--- config.mk ---
export PLATFORM = asap7
export DESIGN_NAME = varredura_display_flat
export DESIGN_NICKNAME = d
export VERILOG_FILES = /design/src/rtl/varredura_display_if.sv /design/src/rtl/varredura_display.sv /design/src/flat_wrapper.sv
export SDC_FILE = /design/constraint.sdc
export NUM_CORES = 1
export LEC_CHECK = 0
export ABC_AREA = 1
export BUFFER_PORTS_ARGS = -buffer_cell BUFx4_ASAP7_75t_R
export CORE_UTILIZATION = 55
export CORNER = TC
export CTS_BUF_LIST = BUFx4_ASAP7_75t_R
export CTS_CLUSTER_DIAMETER = 50
export DETAILED_ROUTE_END_ITERATION = 12
export GPL_TIMING_DRIVEN = 1
export PLACE_DENSITY_LB_ADDON = 0.2
export SLEW_MARGIN = 20
export SYNTH_ARGS = -nofsm -noshare
export SYNTH_HDL_FRONTEND = slang
export SYNTH_SLANG_ARGS = --single-unit
--- constraint.sdc ---
# times in ps, capacitances in fF
create_clock -name clock -period 310 [get_ports clock]
set_clock_uncertainty 20 [all_clocks]
set_input_delay 62 -clock clock [delete_from_list [all_inputs] [get_ports clock]]
set_output_delay 62 -clock clock [all_outputs]
set_load 5 [all_outputs]
--- src/rtl/varredura_display_if.sv ---
// Bus between the counter datapath / conversor side and the scan controller.
interface varredura_display_if #(
    parameter int unsigned N_DIGITS = 4
);
    logic                      enable;
    logic                      load;
    logic [4*N_DIGITS-1:0]     digitos;
    logic                      lz_blank;
    logic [3:0]                nibble;
    logic [N_DIGITS-1:0]       anodo;
    logic                      apagado;
    logic                      fim_quadro;

    modport master (
        output enable, load, digitos, lz_blank,
        input  nibble, anodo, apagado, fim_quadro
    );

    modport slave (
        input  enable, load, digitos, lz_blank,
        output nibble, anodo, apagado, fim_quadro
    );
endinterface

--- src/rtl/varredura_display.sv ---
// Time-multiplexed 7-segment scan controller: guard/show slots per digit,
// frame-atomic digit snapshot and optional leading-zero suppression.
module varredura_display #(
    parameter int unsigned N_DIGITS = 4,
    parameter int unsigned PRESCALE = 4,
    parameter int unsigned GUARD    = 1
) (
    input  logic               clock,
    input  logic               reset,
    varredura_display_if.slave bus
);
    localparam int unsigned T_MAX   = (PRESCALE > GUARD) ? PRESCALE : GUARD;
    localparam int unsigned TIMER_W = $clog2(T_MAX) + 1;
    localparam int unsigned INDEX_W = (N_DIGITS > 1) ? $clog2(N_DIGITS) : 1;

    localparam logic [TIMER_W-1:0]  GUARD_LAST = TIMER_W'(GUARD - 1);
    localparam logic [TIMER_W-1:0]  SHOW_LAST  = TIMER_W'(PRESCALE - 1);
    localparam logic [INDEX_W-1:0]  LAST_IDX   = INDEX_W'(N_DIGITS - 1);
    localparam logic [N_DIGITS-1:0] ONE_HOT0   = N_DIGITS'(1);

    typedef enum logic [1:0] {
        ST_IDLE  = 2'd0,
        ST_GUARD = 2'd1,
        ST_SHOW  = 2'd2
    } state_t;

    state_t                      state_q, state_d;
    logic [INDEX_W-1:0]          index_q, index_d;
    logic [TIMER_W-1:0]          timer_q, timer_d;
    logic [N_DIGITS-1:0][3:0]    shadow_q, shadow_d;
    logic [N_DIGITS-1:0][3:0]    pending_q, pending_d;
    logic                        pend_valid_q, pend_valid_d;
    logic [3:0]                  nibble_q, nibble_d;
    logic [N_DIGITS-1:0]         anodo_q, anodo_d;
    logic                        apagado_q, apagado_d;
    logic                        fim_quadro_q, fim_quadro_d;

    logic                        boundary_c;
    logic                        zero_above_c;
    logic [N_DIGITS-1:0]         supp_c;

    // Next-state, snapshot management and next-output computation.
    always_comb begin
        state_d      = state_q;
        index_d      = index_q;
        timer_d      = timer_q;
        shadow_d     = shadow_q;
        pending_d    = pending_q;
        pend_valid_d = pend_valid_q;
        nibble_d     = nibble_q;
        anodo_d      = '0;
        apagado_d    = 1'b1;
        fim_quadro_d = 1'b0;
        zero_above_c = 1'b1;
        supp_c       = '0;

        boundary_c = (state_q == ST_SHOW) && (index_q == LAST_IDX) &&
                     (timer_q == SHOW_LAST);

        // Scan sequencing; dropping enable abandons the slot immediately.
        if (!bus.enable) begin
            state_d = ST_IDLE;
            index_d = '0;
            timer_d = '0;
        end else begin
            case (state_q)
                ST_IDLE: begin
                    state_d = ST_GUARD;
                    index_d = '0;
                    timer_d = '0;
                end
                ST_GUARD: begin
                    if (timer_q == GUARD_LAST) begin
                        state_d = ST_SHOW;
                        timer_d = '0;
                    end else begin
                        timer_d = timer_q + TIMER_W'(1);
                    end
                end
                ST_SHOW: begin
                    if (timer_q == SHOW_LAST) begin
                        state_d = ST_GUARD;
                        timer_d = '0;
                        index_d = (index_q == LAST_IDX) ? '0 : index_q + INDEX_W'(1);
                    end else begin
                        timer_d = timer_q + TIMER_W'(1);
                    end
                end
                default: begin
                    state_d = ST_IDLE;
                    index_d = '0;
                    timer_d = '0;
                end
            endcase
        end

        // Snapshot only moves while idle or at the frame boundary.
        if (state_q == ST_IDLE) begin
            if (bus.load) begin
                shadow_d = bus.digitos;
            end
        end else if (boundary_c) begin
            if (bus.load) begin
                shadow_d = bus.digitos;
            end else if (pend_valid_q) begin
                shadow_d = pending_q;
            end
            pend_valid_d = 1'b0;
        end else if (bus.load) begin
            pending_d    = bus.digitos;
            pend_valid_d = 1'b1;
        end

        // Digit k is blank when it and every higher digit are zero (never digit 0).
        for (int k = N_DIGITS - 1; k >= 0; k--) begin
            zero_above_c = zero_above_c && (shadow_d[k] == 4'd0);
            supp_c[k]    = bus.lz_blank && (k != 0) && zero_above_c;
        end

        // Outputs describe the cycle being entered, so they use next values.
        nibble_d = shadow_d[index_d];
        if (state_d == ST_SHOW) begin
            if (!supp_c[index_d]) begin
                anodo_d   = ONE_HOT0 << index_d;
                apagado_d = 1'b0;
            end
            fim_quadro_d = (index_d == LAST_IDX) && (timer_d == SHOW_LAST);
        end
    end

    // State and output registers.
    always_ff @(posedge clock or posedge reset) begin
        if (reset) begin
            state_q      <= ST_IDLE;
            index_q      <= '0;
            timer_q      <= '0;
            shadow_q     <= '0;
            pending_q    <= '0;
            pend_valid_q <= 1'b0;
            nibble_q     <= 4'd0;
            anodo_q      <= '0;
            apagado_q    <= 1'b1;
            fim_quadro_q <= 1'b0;
        end else begin
            state_q      <= state_d;
            index_q      <= index_d;
            timer_q      <= timer_d;
            shadow_q     <= shadow_d;
            pending_q    <= pending_d;
            pend_valid_q <= pend_valid_d;
            nibble_q     <= nibble_d;
            anodo_q      <= anodo_d;
            apagado_q    <= apagado_d;
            fim_quadro_q <= fim_quadro_d;
        end
    end

    assign bus.nibble     = nibble_q;
    assign bus.anodo      = anodo_q;
    assign bus.apagado    = apagado_q;
    assign bus.fim_quadro = fim_quadro_q;
endmodule

--- src/flat_wrapper.sv ---
// flat-port wrapper written by rule: the top's interface ports become plain ports
module varredura_display_flat 
#(
    parameter int unsigned N_DIGITS = 4,
    parameter int unsigned PRESCALE = 4,
    parameter int unsigned GUARD    = 1
)
  (clock, reset, bus_enable, bus_load, bus_digitos, bus_lz_blank, bus_nibble, bus_anodo, bus_apagado, bus_fim_quadro);
  varredura_display_if #(.N_DIGITS(N_DIGITS)) bus_i ();
  input  logic clock;
  input  logic reset;
  input wire logic [$bits(bus_i.enable)-1:0] bus_enable;
  input wire logic [$bits(bus_i.load)-1:0] bus_load;
  input wire logic [$bits(bus_i.digitos)-1:0] bus_digitos;
  input wire logic [$bits(bus_i.lz_blank)-1:0] bus_lz_blank;
  output wire logic [$bits(bus_i.nibble)-1:0] bus_nibble;
  output wire logic [$bits(bus_i.anodo)-1:0] bus_anodo;
  output wire logic [$bits(bus_i.apagado)-1:0] bus_apagado;
  output wire logic [$bits(bus_i.fim_quadro)-1:0] bus_fim_quadro;
  assign bus_i.enable = bus_enable;
  assign bus_i.load = bus_load;
  assign bus_i.digitos = bus_digitos;
  assign bus_i.lz_blank = bus_lz_blank;
  assign bus_nibble = bus_i.nibble;
  assign bus_anodo = bus_i.anodo;
  assign bus_apagado = bus_i.apagado;
  assign bus_fim_quadro = bus_i.fim_quadro;
  varredura_display #(.N_DIGITS(N_DIGITS), .PRESCALE(PRESCALE), .GUARD(GUARD)) u_core (.clock(clock), .reset(reset), .bus(bus_i));
endmodule
==> run_results.csv, run 1 <==
group,metric,value,unit
power,vdd_ir_drop_max,0.00416,V
global_routing,grt_first_pass_wirelength,1.45,mm
final_layout,multi_input_comb_area,23.8,um2
critical_path,cp_slowest_cell,"DFFASRHQNx1",
power,p_per_area,11900,nW/um2
logic_synthesis,synth_xor_area_frac,0.00703,
timing,finalCritPeriodShare,1.05,
floorplan,starting_utilization_of_the_core_area,0.563,
timing,slew_headroom,0.692,
floorplan,num_io_pins,31,
logic_synthesis,post_synth_num_cell_types,34,
final_layout,areaGrowthSynthToFinish,25.0,%
critical_path,crit_buf_inv,2,
floorplan,placementRows,34,
timing,timing_max_transition_violations_final,0,
logic_synthesis,synthesis.yosys.warnings,1,
global_routing,gr_ovfl_total,0,
logic_synthesis,synth_area_leader_cell,"DFFASRHQNx1",
logic_synthesis,synth_ff_type,"DFFASRHQNx1",
critical_path,cp.required,332,ps
route,postRouteWirelength,871,um
final_layout,num_antenna_cells,0,
route,topRoutingLayerUsed,"M5",
logic_synthesis,combinational_family_with_the_most_area_after_synthesis,"simple AND/OR/NAND/NOR gates",
outcome,failed_checks,"negative setup slack",
placed_design,port-buffer-count,30,
clocking,root_buffer,"BUFx4",
critical_path,crit_arrival,348,ps
floorplan,die_width,11.3,um
global_routing,gr-usage-all-layers,0.0885,
route,drt_iter0_drc,104,
outcome,run_status,"finished, violations left",
clocking,clock_sink_count,50,
placed_design,detailedPlace.worstSlack,-23.1,ps
logic_synthesis,synth.area.top_cells,"DFFASRHQNx1 (40%), NOR2x1 (9.7%), AOI21x1 (7.1%)",
final_layout,drive_gt1_frac,0.325,
logic_synthesis,async_flop_share,1.00,
route,drt-pass1-iter-count,4,
placed_design,gp_congestion,0.575,
final_layout,ff_latch_area,19.0,um2
clocking,clock_latency,59,ps
timing,grt_setup_unrepaired,"yes",
hold_path,hp-class,"input pin to async pin",
logic_synthesis,synthCells,367,
clocking,numCtsBuffers,5,
route,m2_length,317,um
timing,fin_ws,-16.7,ps
final_layout,final.fill_count,492,
logic_synthesis,synth_sequential_area_ratio,0.397,
critical_path,max_stage_delay,82,ps
power,p_leak,46.3,nW
route,avgRoutedWirePerCell,1.54,um
logic_synthesis,yosysTopAreaCellShare,0.397,
timing,timing.hold.ws,5.62,ps
route,drcViolationCount,0,
critical_path,crit-reg2reg-capture,"u_core.bus.anodo[2]",
critical_path,critical_path_depth,11,
critical_path,critical_path.startpoint_type,"flip-flop",
route,dr_wl_m3,451,um
clocking,clk_pin_slew,29,ps
floorplan,die_height,11.3,um
route,m4_length,72,um
floorplan,die-area,128,um2
route,vias,3410,
critical_path,critPathCaptureType,"flip-flop",
clocking,ctsLongestPathBuffers,2,
critical_path,critPathTopFamily,"simple AND/OR/NAND/NOR gates",
route,drtAntennaViolNets,0,
floorplan,core_region_area,84.8,um2
route,drt-vias-per-instance,6.05,
final_layout,layout.nets,516,
logic_synthesis,synth_simple_gate_area_share,0.244,
critical_path,critical_path_fanouts_max,6,
job,drv.max_cap_violation_count,0,
timing,maxClockFrequency,3060,MHz
logic_synthesis,synthAdderAreaFrac,0,
critical_path,timing.reg2reg.setup_slack,-17,ps
timing,hold_viol,0,
logic_synthesis,synth-seq-cells,50,
logic_synthesis,syn-cell-area,47.7,um2
critical_path,setup.worst_path.class,"flip-flop to flip-flop",
global_routing,largest_net_degree_at_the_start_of_global_routing,34,
clocking,cts-htree-levels,2,
critical_path,r2r-start,"u_core.state_q[1]",
timing,tightestPinTransition,98.5,ps
timing,report.final.setup_viol,19,
logic_synthesis,synth-compound-area-share,0.242,
placed_design,post-dp-hpwl,661,um
clocking,hold_buf_cts,0,
critical_path,cp_cell_instances,"BUFx3 -> NAND2x2 -> NOR2x1 -> OA21x2 -> INVx1 -> OAI21x1 -> NAND2x1 -> NOR3x1 -> NAND2x1 -> OAI21x1 -> NOR2x1",
clocking,cts_tree,"built",
critical_path,reg2regPathDepth,11,
global_routing,number_of_global_route_vias_before_repair,3188,
logic_synthesis,avgSynthCellArea,0.130,um2
timing,final.min_clock_period,327,ps
[logic make-up (layout without fill, tap and decap cells)]
family / Yosys count / in the layout
buf+inv: 84 / 164
xor+xnor: 2 / 2
simple gates: 121 / 121
flops: 50 / 50
compound gates: 109 / 109
other cells: 1 / 50
[layer usage]
| layer | track usage | vias to the layer above |
|---|---|---|
| M1 | - | 1353 |
| M2 | 0.206 | 1875 |
| M3 | 0.183 | 155 |
| M4 | 0.0199 | 27 |
| M5 | 0.0247 | 0 |
| M6 | 0 | 0 |
| M7 | 0 | - |
[layout make-up]
cell class / count / share of cell area
clock buffers: 6 / 0.0103
clock inverters: 2 / 0.00269
inverters: 69 / 0.0560
multi-input cells: 232 / 0.399
flip-flops and latches: 50 / 0.318
well taps: 68 / 0.0332
tie cells: 50 / 0.0367
repair buffers: 86 / 0.143
repair inverters: 1 / 0.000978
[metrics by stage]
stage | setup TNS (ps) | utilization | instance area, um2 | power, mW | instances
floorplan | -237 | - | 50.2 | 0.539 | 416
global placement | -234 | 0.673 | 57.1 | 0.594 | 539
detailed placement | -309 | 0.673 | 57.1 | 0.598 | 539
CTS | -77.6 | 0.698 | 59.1 | 0.706 | 558
global route | -346 | 0.704 | 59.6 | 0.735 | 564
finish | -164 | 0.704 | 59.6 | 0.708 | 564
[what timing repair did]
action                     in CTS  in global routing
cloned                          1                  2
pin swaps                       6                  7
setup buffers                  10                  4
setup endpoints to repair      25                 28
resized for setup              10                  2
[state kept, by name (all words and copies together), names as in the netlist, 2 cells and up]
signal,flops
u_core.state_q,2
u_core.shadow_q,16
u_core.pending_q,16
u_core.bus.anodo,4
u_core.bus.nibble,4
u_core.index_q,2
u_core.timer_q,3
[report_power, final]
part	total, mW	internal, mW	switching, mW	leakage, nW
logic	0.325	0.154	0.171	36.9
clock network	0.100	0.0380	0.0624	0.895
registers	0.283	0.239	0.0440	8.44
[worst max path at each step]
stage / to / from
5_1_grt: u_core.bus.nibble[1] / u_core.state_q[1]
6_report: u_core.bus.anodo[2] / u_core.state_q[1]
2_1_floorplan: u_core.bus.anodo[1] / u_core.timer_q[0]
4_1_cts: u_core.bus.anodo[2] / u_core.timer_q[1]
3_5_place_dp: u_core.bus.anodo[2] / u_core.state_q[0]
3_3_place_gp: u_core.bus.anodo[2] / u_core.state_q[0]
[layout by cell type (no fill, tap or decap)]
| cell | synthesis | final |
|---|---|---|
| BUFx4 | 0 | 36 |
| INVx1 | 61 | 58 |
| BUFx2 | 5 | 1 |
| OA211x2 | 4 | 4 |
| NOR3x2 | 1 | 1 |
| AO22x1 | 2 | 2 |
| NOR2x2 | 5 | 6 |
| BUFx6f | 2 | 8 |
| AND4x1 | 1 | 1 |
| TIEHIx1 | 1 | 50 |
| NOR2x1 | 53 | 52 |
| AND3x1 | 3 | 3 |
| INVx4 | 1 | 2 |
| NAND2x2 | 5 | 8 |
| AO21x2 | 0 | 1 |
| INVx3 | 3 | 4 |
| XOR2x1 | 1 | 1 |
| NAND2x1 | 27 | 24 |
| AND2x2 | 16 | 16 |
| NOR3x1 | 1 | 1 |
| OA22x2 | 1 | 1 |
| BUFx3 | 4 | 45 |
| DFFASRHQNx1 | 50 | 50 |
| OR3x1 | 6 | 6 |
| OAI21x1 | 15 | 15 |
| BUFx4f | 1 | 1 |
| INVx2 | 3 | 6 |
| AND2x4 | 1 | 1 |
| OA21x2 | 16 | 16 |
| BUFx10 | 0 | 1 |
| AOI21x1 | 29 | 29 |
| AO21x1 | 38 | 37 |
| INVx5 | 1 | 2 |
| XOR2x2 | 1 | 1 |
| AOI22x1 | 4 | 4 |
| NAND3x1 | 2 | 2 |
[synth_stat cells (2+ instances only)]
cell and count:
BUFx6f 2, AO22x1 2, INVx3 3, DFFASRHQNx1 50, OA21x2 16, NAND2x1 27, NAND3x1 2, BUFx12f 3
AOI21x1 29, AO21x1 38, INVx1 61, BUFx3 4, BUFx2 5, AOI22x1 4, OR3x1 6, INVx2 3
OA211x2 4, AND3x1 3, NAND2x2 5, NOR2x2 5, NOR2x1 53, OAI21x1 15, AND2x2 16
No activity file was read; power rests on OpenSTA's default activity.
==> run 2: changes to the inputs <==
--- a/config.mk
+++ b/config.mk
@@ -5,14 +5,14 @@
 export SDC_FILE = /design/constraint.sdc
 export NUM_CORES = 1
 export LEC_CHECK = 0
-export ABC_AREA = 1
 export BUFFER_PORTS_ARGS = -buffer_cell BUFx4_ASAP7_75t_R
+export CORE_MARGIN = 0.75
 export CORE_UTILIZATION = 55
 export CORNER = TC
 export CTS_BUF_LIST = BUFx4_ASAP7_75t_R
 export CTS_CLUSTER_DIAMETER = 50
 export DETAILED_ROUTE_END_ITERATION = 12
-export GPL_TIMING_DRIVEN = 1
+export GPL_TIMING_DRIVEN = 0
 export PLACE_DENSITY_LB_ADDON = 0.2
 export SLEW_MARGIN = 20
 export SYNTH_ARGS = -nofsm -noshare
==> run_results.csv, run 2 <==
group,metric,value,unit
logic_synthesis,combinational_family_with_the_most_area_after_synthesis,"compound AO/OA/AOI/OAI gates",
route,drt-vias-per-instance,7.00,
logic_synthesis,synth_area_leader_cell,"DFFASRHQNx1",
placed_design,dpl_cell_area,52.8,um2
critical_path,crit-reg2reg-capture,"u_core.bus.apagado",
hold_path,worstHoldPathCells,2,
clocking,clock_sink_count,50,
power,p_per_area,16300,nW/um2
logic_synthesis,synth.most_common_cell,"DFFASRHQNx1",
final_layout,final_design_area_no_fill,57.0,um2
job,drv.max_cap_violation_count,0,
logic_synthesis,synth-seq-cells,50,
global_routing,number_of_global_route_vias_before_repair,3127,
logic_synthesis,async_flop_share,1.00,
logic_synthesis,synth_sequential_area_ratio,0.424,
global_routing,gr-usage-all-layers,0.110,
logic_synthesis,synth_simple_gate_area_share,0.204,
power,vdd_ir_drop_max,0.00432,V
critical_path,cp.required,334,ps
power,share_seq_of_total_power,0.360,
critical_path,r2r-start,"u_core.pend_valid_q",
global_routing,largest_net_degree_at_the_start_of_global_routing,20,
timing,timing.hold.ws,8.84,ps
timing,finalCritPeriodShare,1.17,
critical_path,max_stage_delay,69,ps
outcome,run_status,"finished, violations left",
route,drcViolationCount,0,
global_routing,grt_first_pass_wirelength,1.55,mm
logic_synthesis,yosysTopAreaCellShare,0.424,
logic_synthesis,synth-compound-area-share,0.274,
final_layout,ff_latch_area,19.0,um2
critical_path,critPathCaptureType,"flip-flop",
route,drtAntennaViolNets,0,
power,power.share.switching,0.383,
floorplan,die-area,111,um2
hold_path,hp-class,"input pin to flip-flop",
route,postRouteWirelength,963,um
placed_design,post-dp-hpwl,688,um
logic_synthesis,synth_ff_type,"DFFASRHQNx1",
timing,maxClockFrequency,2750,MHz
final_layout,num_antenna_cells,0,
timing,timing_max_transition_violations_final,0,
logic_synthesis,synth.area.top_cells,"DFFASRHQNx1 (42%), OA21x2 (8.2%), NAND2x1 (6.6%)",
outcome,failed_checks,"negative setup slack",
final_layout,final.fill_count,409,
timing,grt_setup_unrepaired,"yes",
logic_synthesis,avgSynthCellArea,0.139,um2
critical_path,setup.worst_path.class,"flip-flop to flip-flop",
final_layout,areaGrowthSynthToFinish,27.4,%
timing,hold_viol,0,
critical_path,critical_path_fanouts_max,10,
hold_path,min_to,"u_core.pending_q[6]",
critical_path,cp_cell_instances,"BUFx6f -> BUFx4f -> OA211x2 -> OR4x1 -> AO31x2 -> OR5x1 -> AO221x1 -> NAND2x1",
critical_path,critPathTopFamily,"simple AND/OR/NAND/NOR gates",
floorplan,core_region_area,79.9,um2
critical_path,cp_slowest_cell,"DFFASRHQNx1",
clocking,cts_tree,"built",
power,p_leak,47.2,nW
clocking,root_buffer,"BUFx4",
global_routing,gr_ovfl_total,0,
route,vias,3541,
timing,final.min_clock_period,363,ps
route,drt-pass1-iter-count,2,
clocking,cts-htree-levels,2,
clocking,clk_pin_slew,29,ps
route,avgRoutedWirePerCell,1.90,um
clocking,ctsLongestPathBuffers,2,
critical_path,crit_buf_inv,2,
logic_synthesis,post_synth_num_cell_types,34,
critical_path,crit_arrival,388,ps
power,pwr-share-comb,0.533,
critical_path,critical_path.startpoint_type,"flip-flop",
floorplan,placementRows,33,
timing,slew_headroom,0.757,
timing,tightestPinTransition,77.8,ps
final_layout,layout_top_registers,"u_core.pending_q: 16 flops, u_core.shadow_q: 16 flops",
power,switching_power,0.355,mW
final_layout,most-common-layout-cells,"DFFASRHQNx1 (50), TIEHIx1 (50), OA21x2 (36), BUFx4 (34), NAND2x1 (33)",
power,power_report.internal_total,0.573,mW
logic_synthesis,syn-cell-area,44.7,um2
logic_synthesis,synthesis.yosys.warnings,1,
placed_design,gp_congestion,0.570,
floorplan,num_io_pins,31,
logic_synthesis,synthCells,322,
timing,report.final.setup_viol,24,
logic_synthesis,top_cells_by_instance_count_after_synthesis,"DFFASRHQNx1 (50), OA21x2 (36), INVx1 (35)",
final_layout,multi_input_comb_area,22.0,um2
timing,fin_ws,-53.3,ps
final_layout,layout.nets,460,
clocking,numCtsBuffers,5,
clocking,clock_latency,60,ps
route,drt_iter0_drc,83,
critical_path,timing.reg2reg.setup_slack,-53,ps
hold_path,hold_path.startpoint,"bus_digitos[6]",
logic_synthesis,synth_xor_area_frac,0.00717,
critical_path,reg2regPathDepth,8,
power,clockPowerShare,0.107,
logic_synthesis,synthAdderAreaFrac,0,
floorplan,die_height,10.5,um
placed_design,port-buffer-count,29,
floorplan,die_width,10.5,um
floorplan,starting_utilization_of_the_core_area,0.560,
final_layout,drive_gt1_frac,0.427,
## run 2: cell count changes after synthesis, sizes merged, moves of 9 or more
cell and change:
OA21 +20, BUF +9, OAI21 -10, INV -31, OA211 +11, AOI21 -24, AO21 -20, OR3 +15
NOR2 -52
## run 2: per-layer routing
metal / up-vias / wire length (um) / global-route usage
M1: 1311 / - / -
M2: 1962 / 343 / 0.258
M3: 243 / 498 / 0.232
M4: 25 / 104 / 0.0243
M5: 0 / 17 / 0.0188
M6: 0 / 0 / 0
M7: - / 0 / 0
## run 2: cell families after synthesis
group | Yosys count
AO/OA/AOI/OAI | 106
XOR/XNOR | 2
buffers and inverters | 62
flip-flops | 50
other | 1
AND/OR/NAND/NOR | 101
## run 2: worst max path at each step
stage,startpoint,end,slack [ps],depth (start not counted)
6_report,u_core.pend_valid_q,u_core.bus.apagado,-53,8
5_1_grt,u_core.state_q[0],u_core.bus.apagado,-59,7
4_1_cts,u_core.timer_q[2],u_core.bus.apagado,-55,9
3_5_place_dp,u_core.index_q[0],u_core.bus.apagado,-82,7
3_3_place_gp,u_core.index_q[0],u_core.bus.apagado,-79,7
2_1_floorplan,u_core.index_q[1],u_core.bus.apagado,-58,7
## run 2: power by group through the flow
stage / Sequential (mW) / Clock [mW] / Combinational (mW)
finish: 0.334 / 0.0991 / 0.495
global route: 0.338 / 0.106 / 0.514
CTS: 0.334 / 0.100 / 0.483
detailed placement: 0.341 / 0 / 0.445
global placement: 0.340 / 0 / 0.439
floorplan: 0.334 / 0 / 0.375
## run 2: worst reg2reg max path, stage delays in order (launching register included)
cell and delay, ps:
DFFASRHQNx1 69, BUFx6f 28, BUFx4f 27, OA211x2 34, OR4x1 41, AO31x2 25
OR5x1 48, AO221x1 42, NAND2x1 15
## run 2: timing repair
action	4_1_cts	5_1_grt
gates cloned	1	0
resized for setup	17	8
hold buffers	0	1
hold endpoints to repair	0	2
setup buffers	30	4
pin swaps	18	14
endpoints found under the setup margin	25	25
## run 2: metrics by stage
| stage | TNS, ps | total power [mW] | std cells | setup slack, ps | utilization |
|---|---|---|---|---|---|
| after floorplan | -383 | 0.709 | 371 | -58.2 | - |
| after global placement | -834 | 0.779 | 466 | -79.3 | 0.655 |
| after detailed placement | -845 | 0.787 | 468 | -82.5 | 0.662 |
| after CTS | -467 | 0.917 | 502 | -55.5 | 0.708 |
| after global routing | -630 | 0.959 | 506 | -58.9 | 0.714 |
| final | -443 | 0.928 | 506 | -53.3 | 0.714 |
## run 2: layout make-up
cell class	count	area share
Multi-Input combinational cell	209	0.386
Sequential cell	50	0.332
Timing Repair Buffer	67	0.121
Buffer	18	0.0417
Tie cell	50	0.0384
Tap cell	66	0.0338
Inverter	38	0.0335
Clock buffer	5	0.00895
Clock inverter	3	0.00435
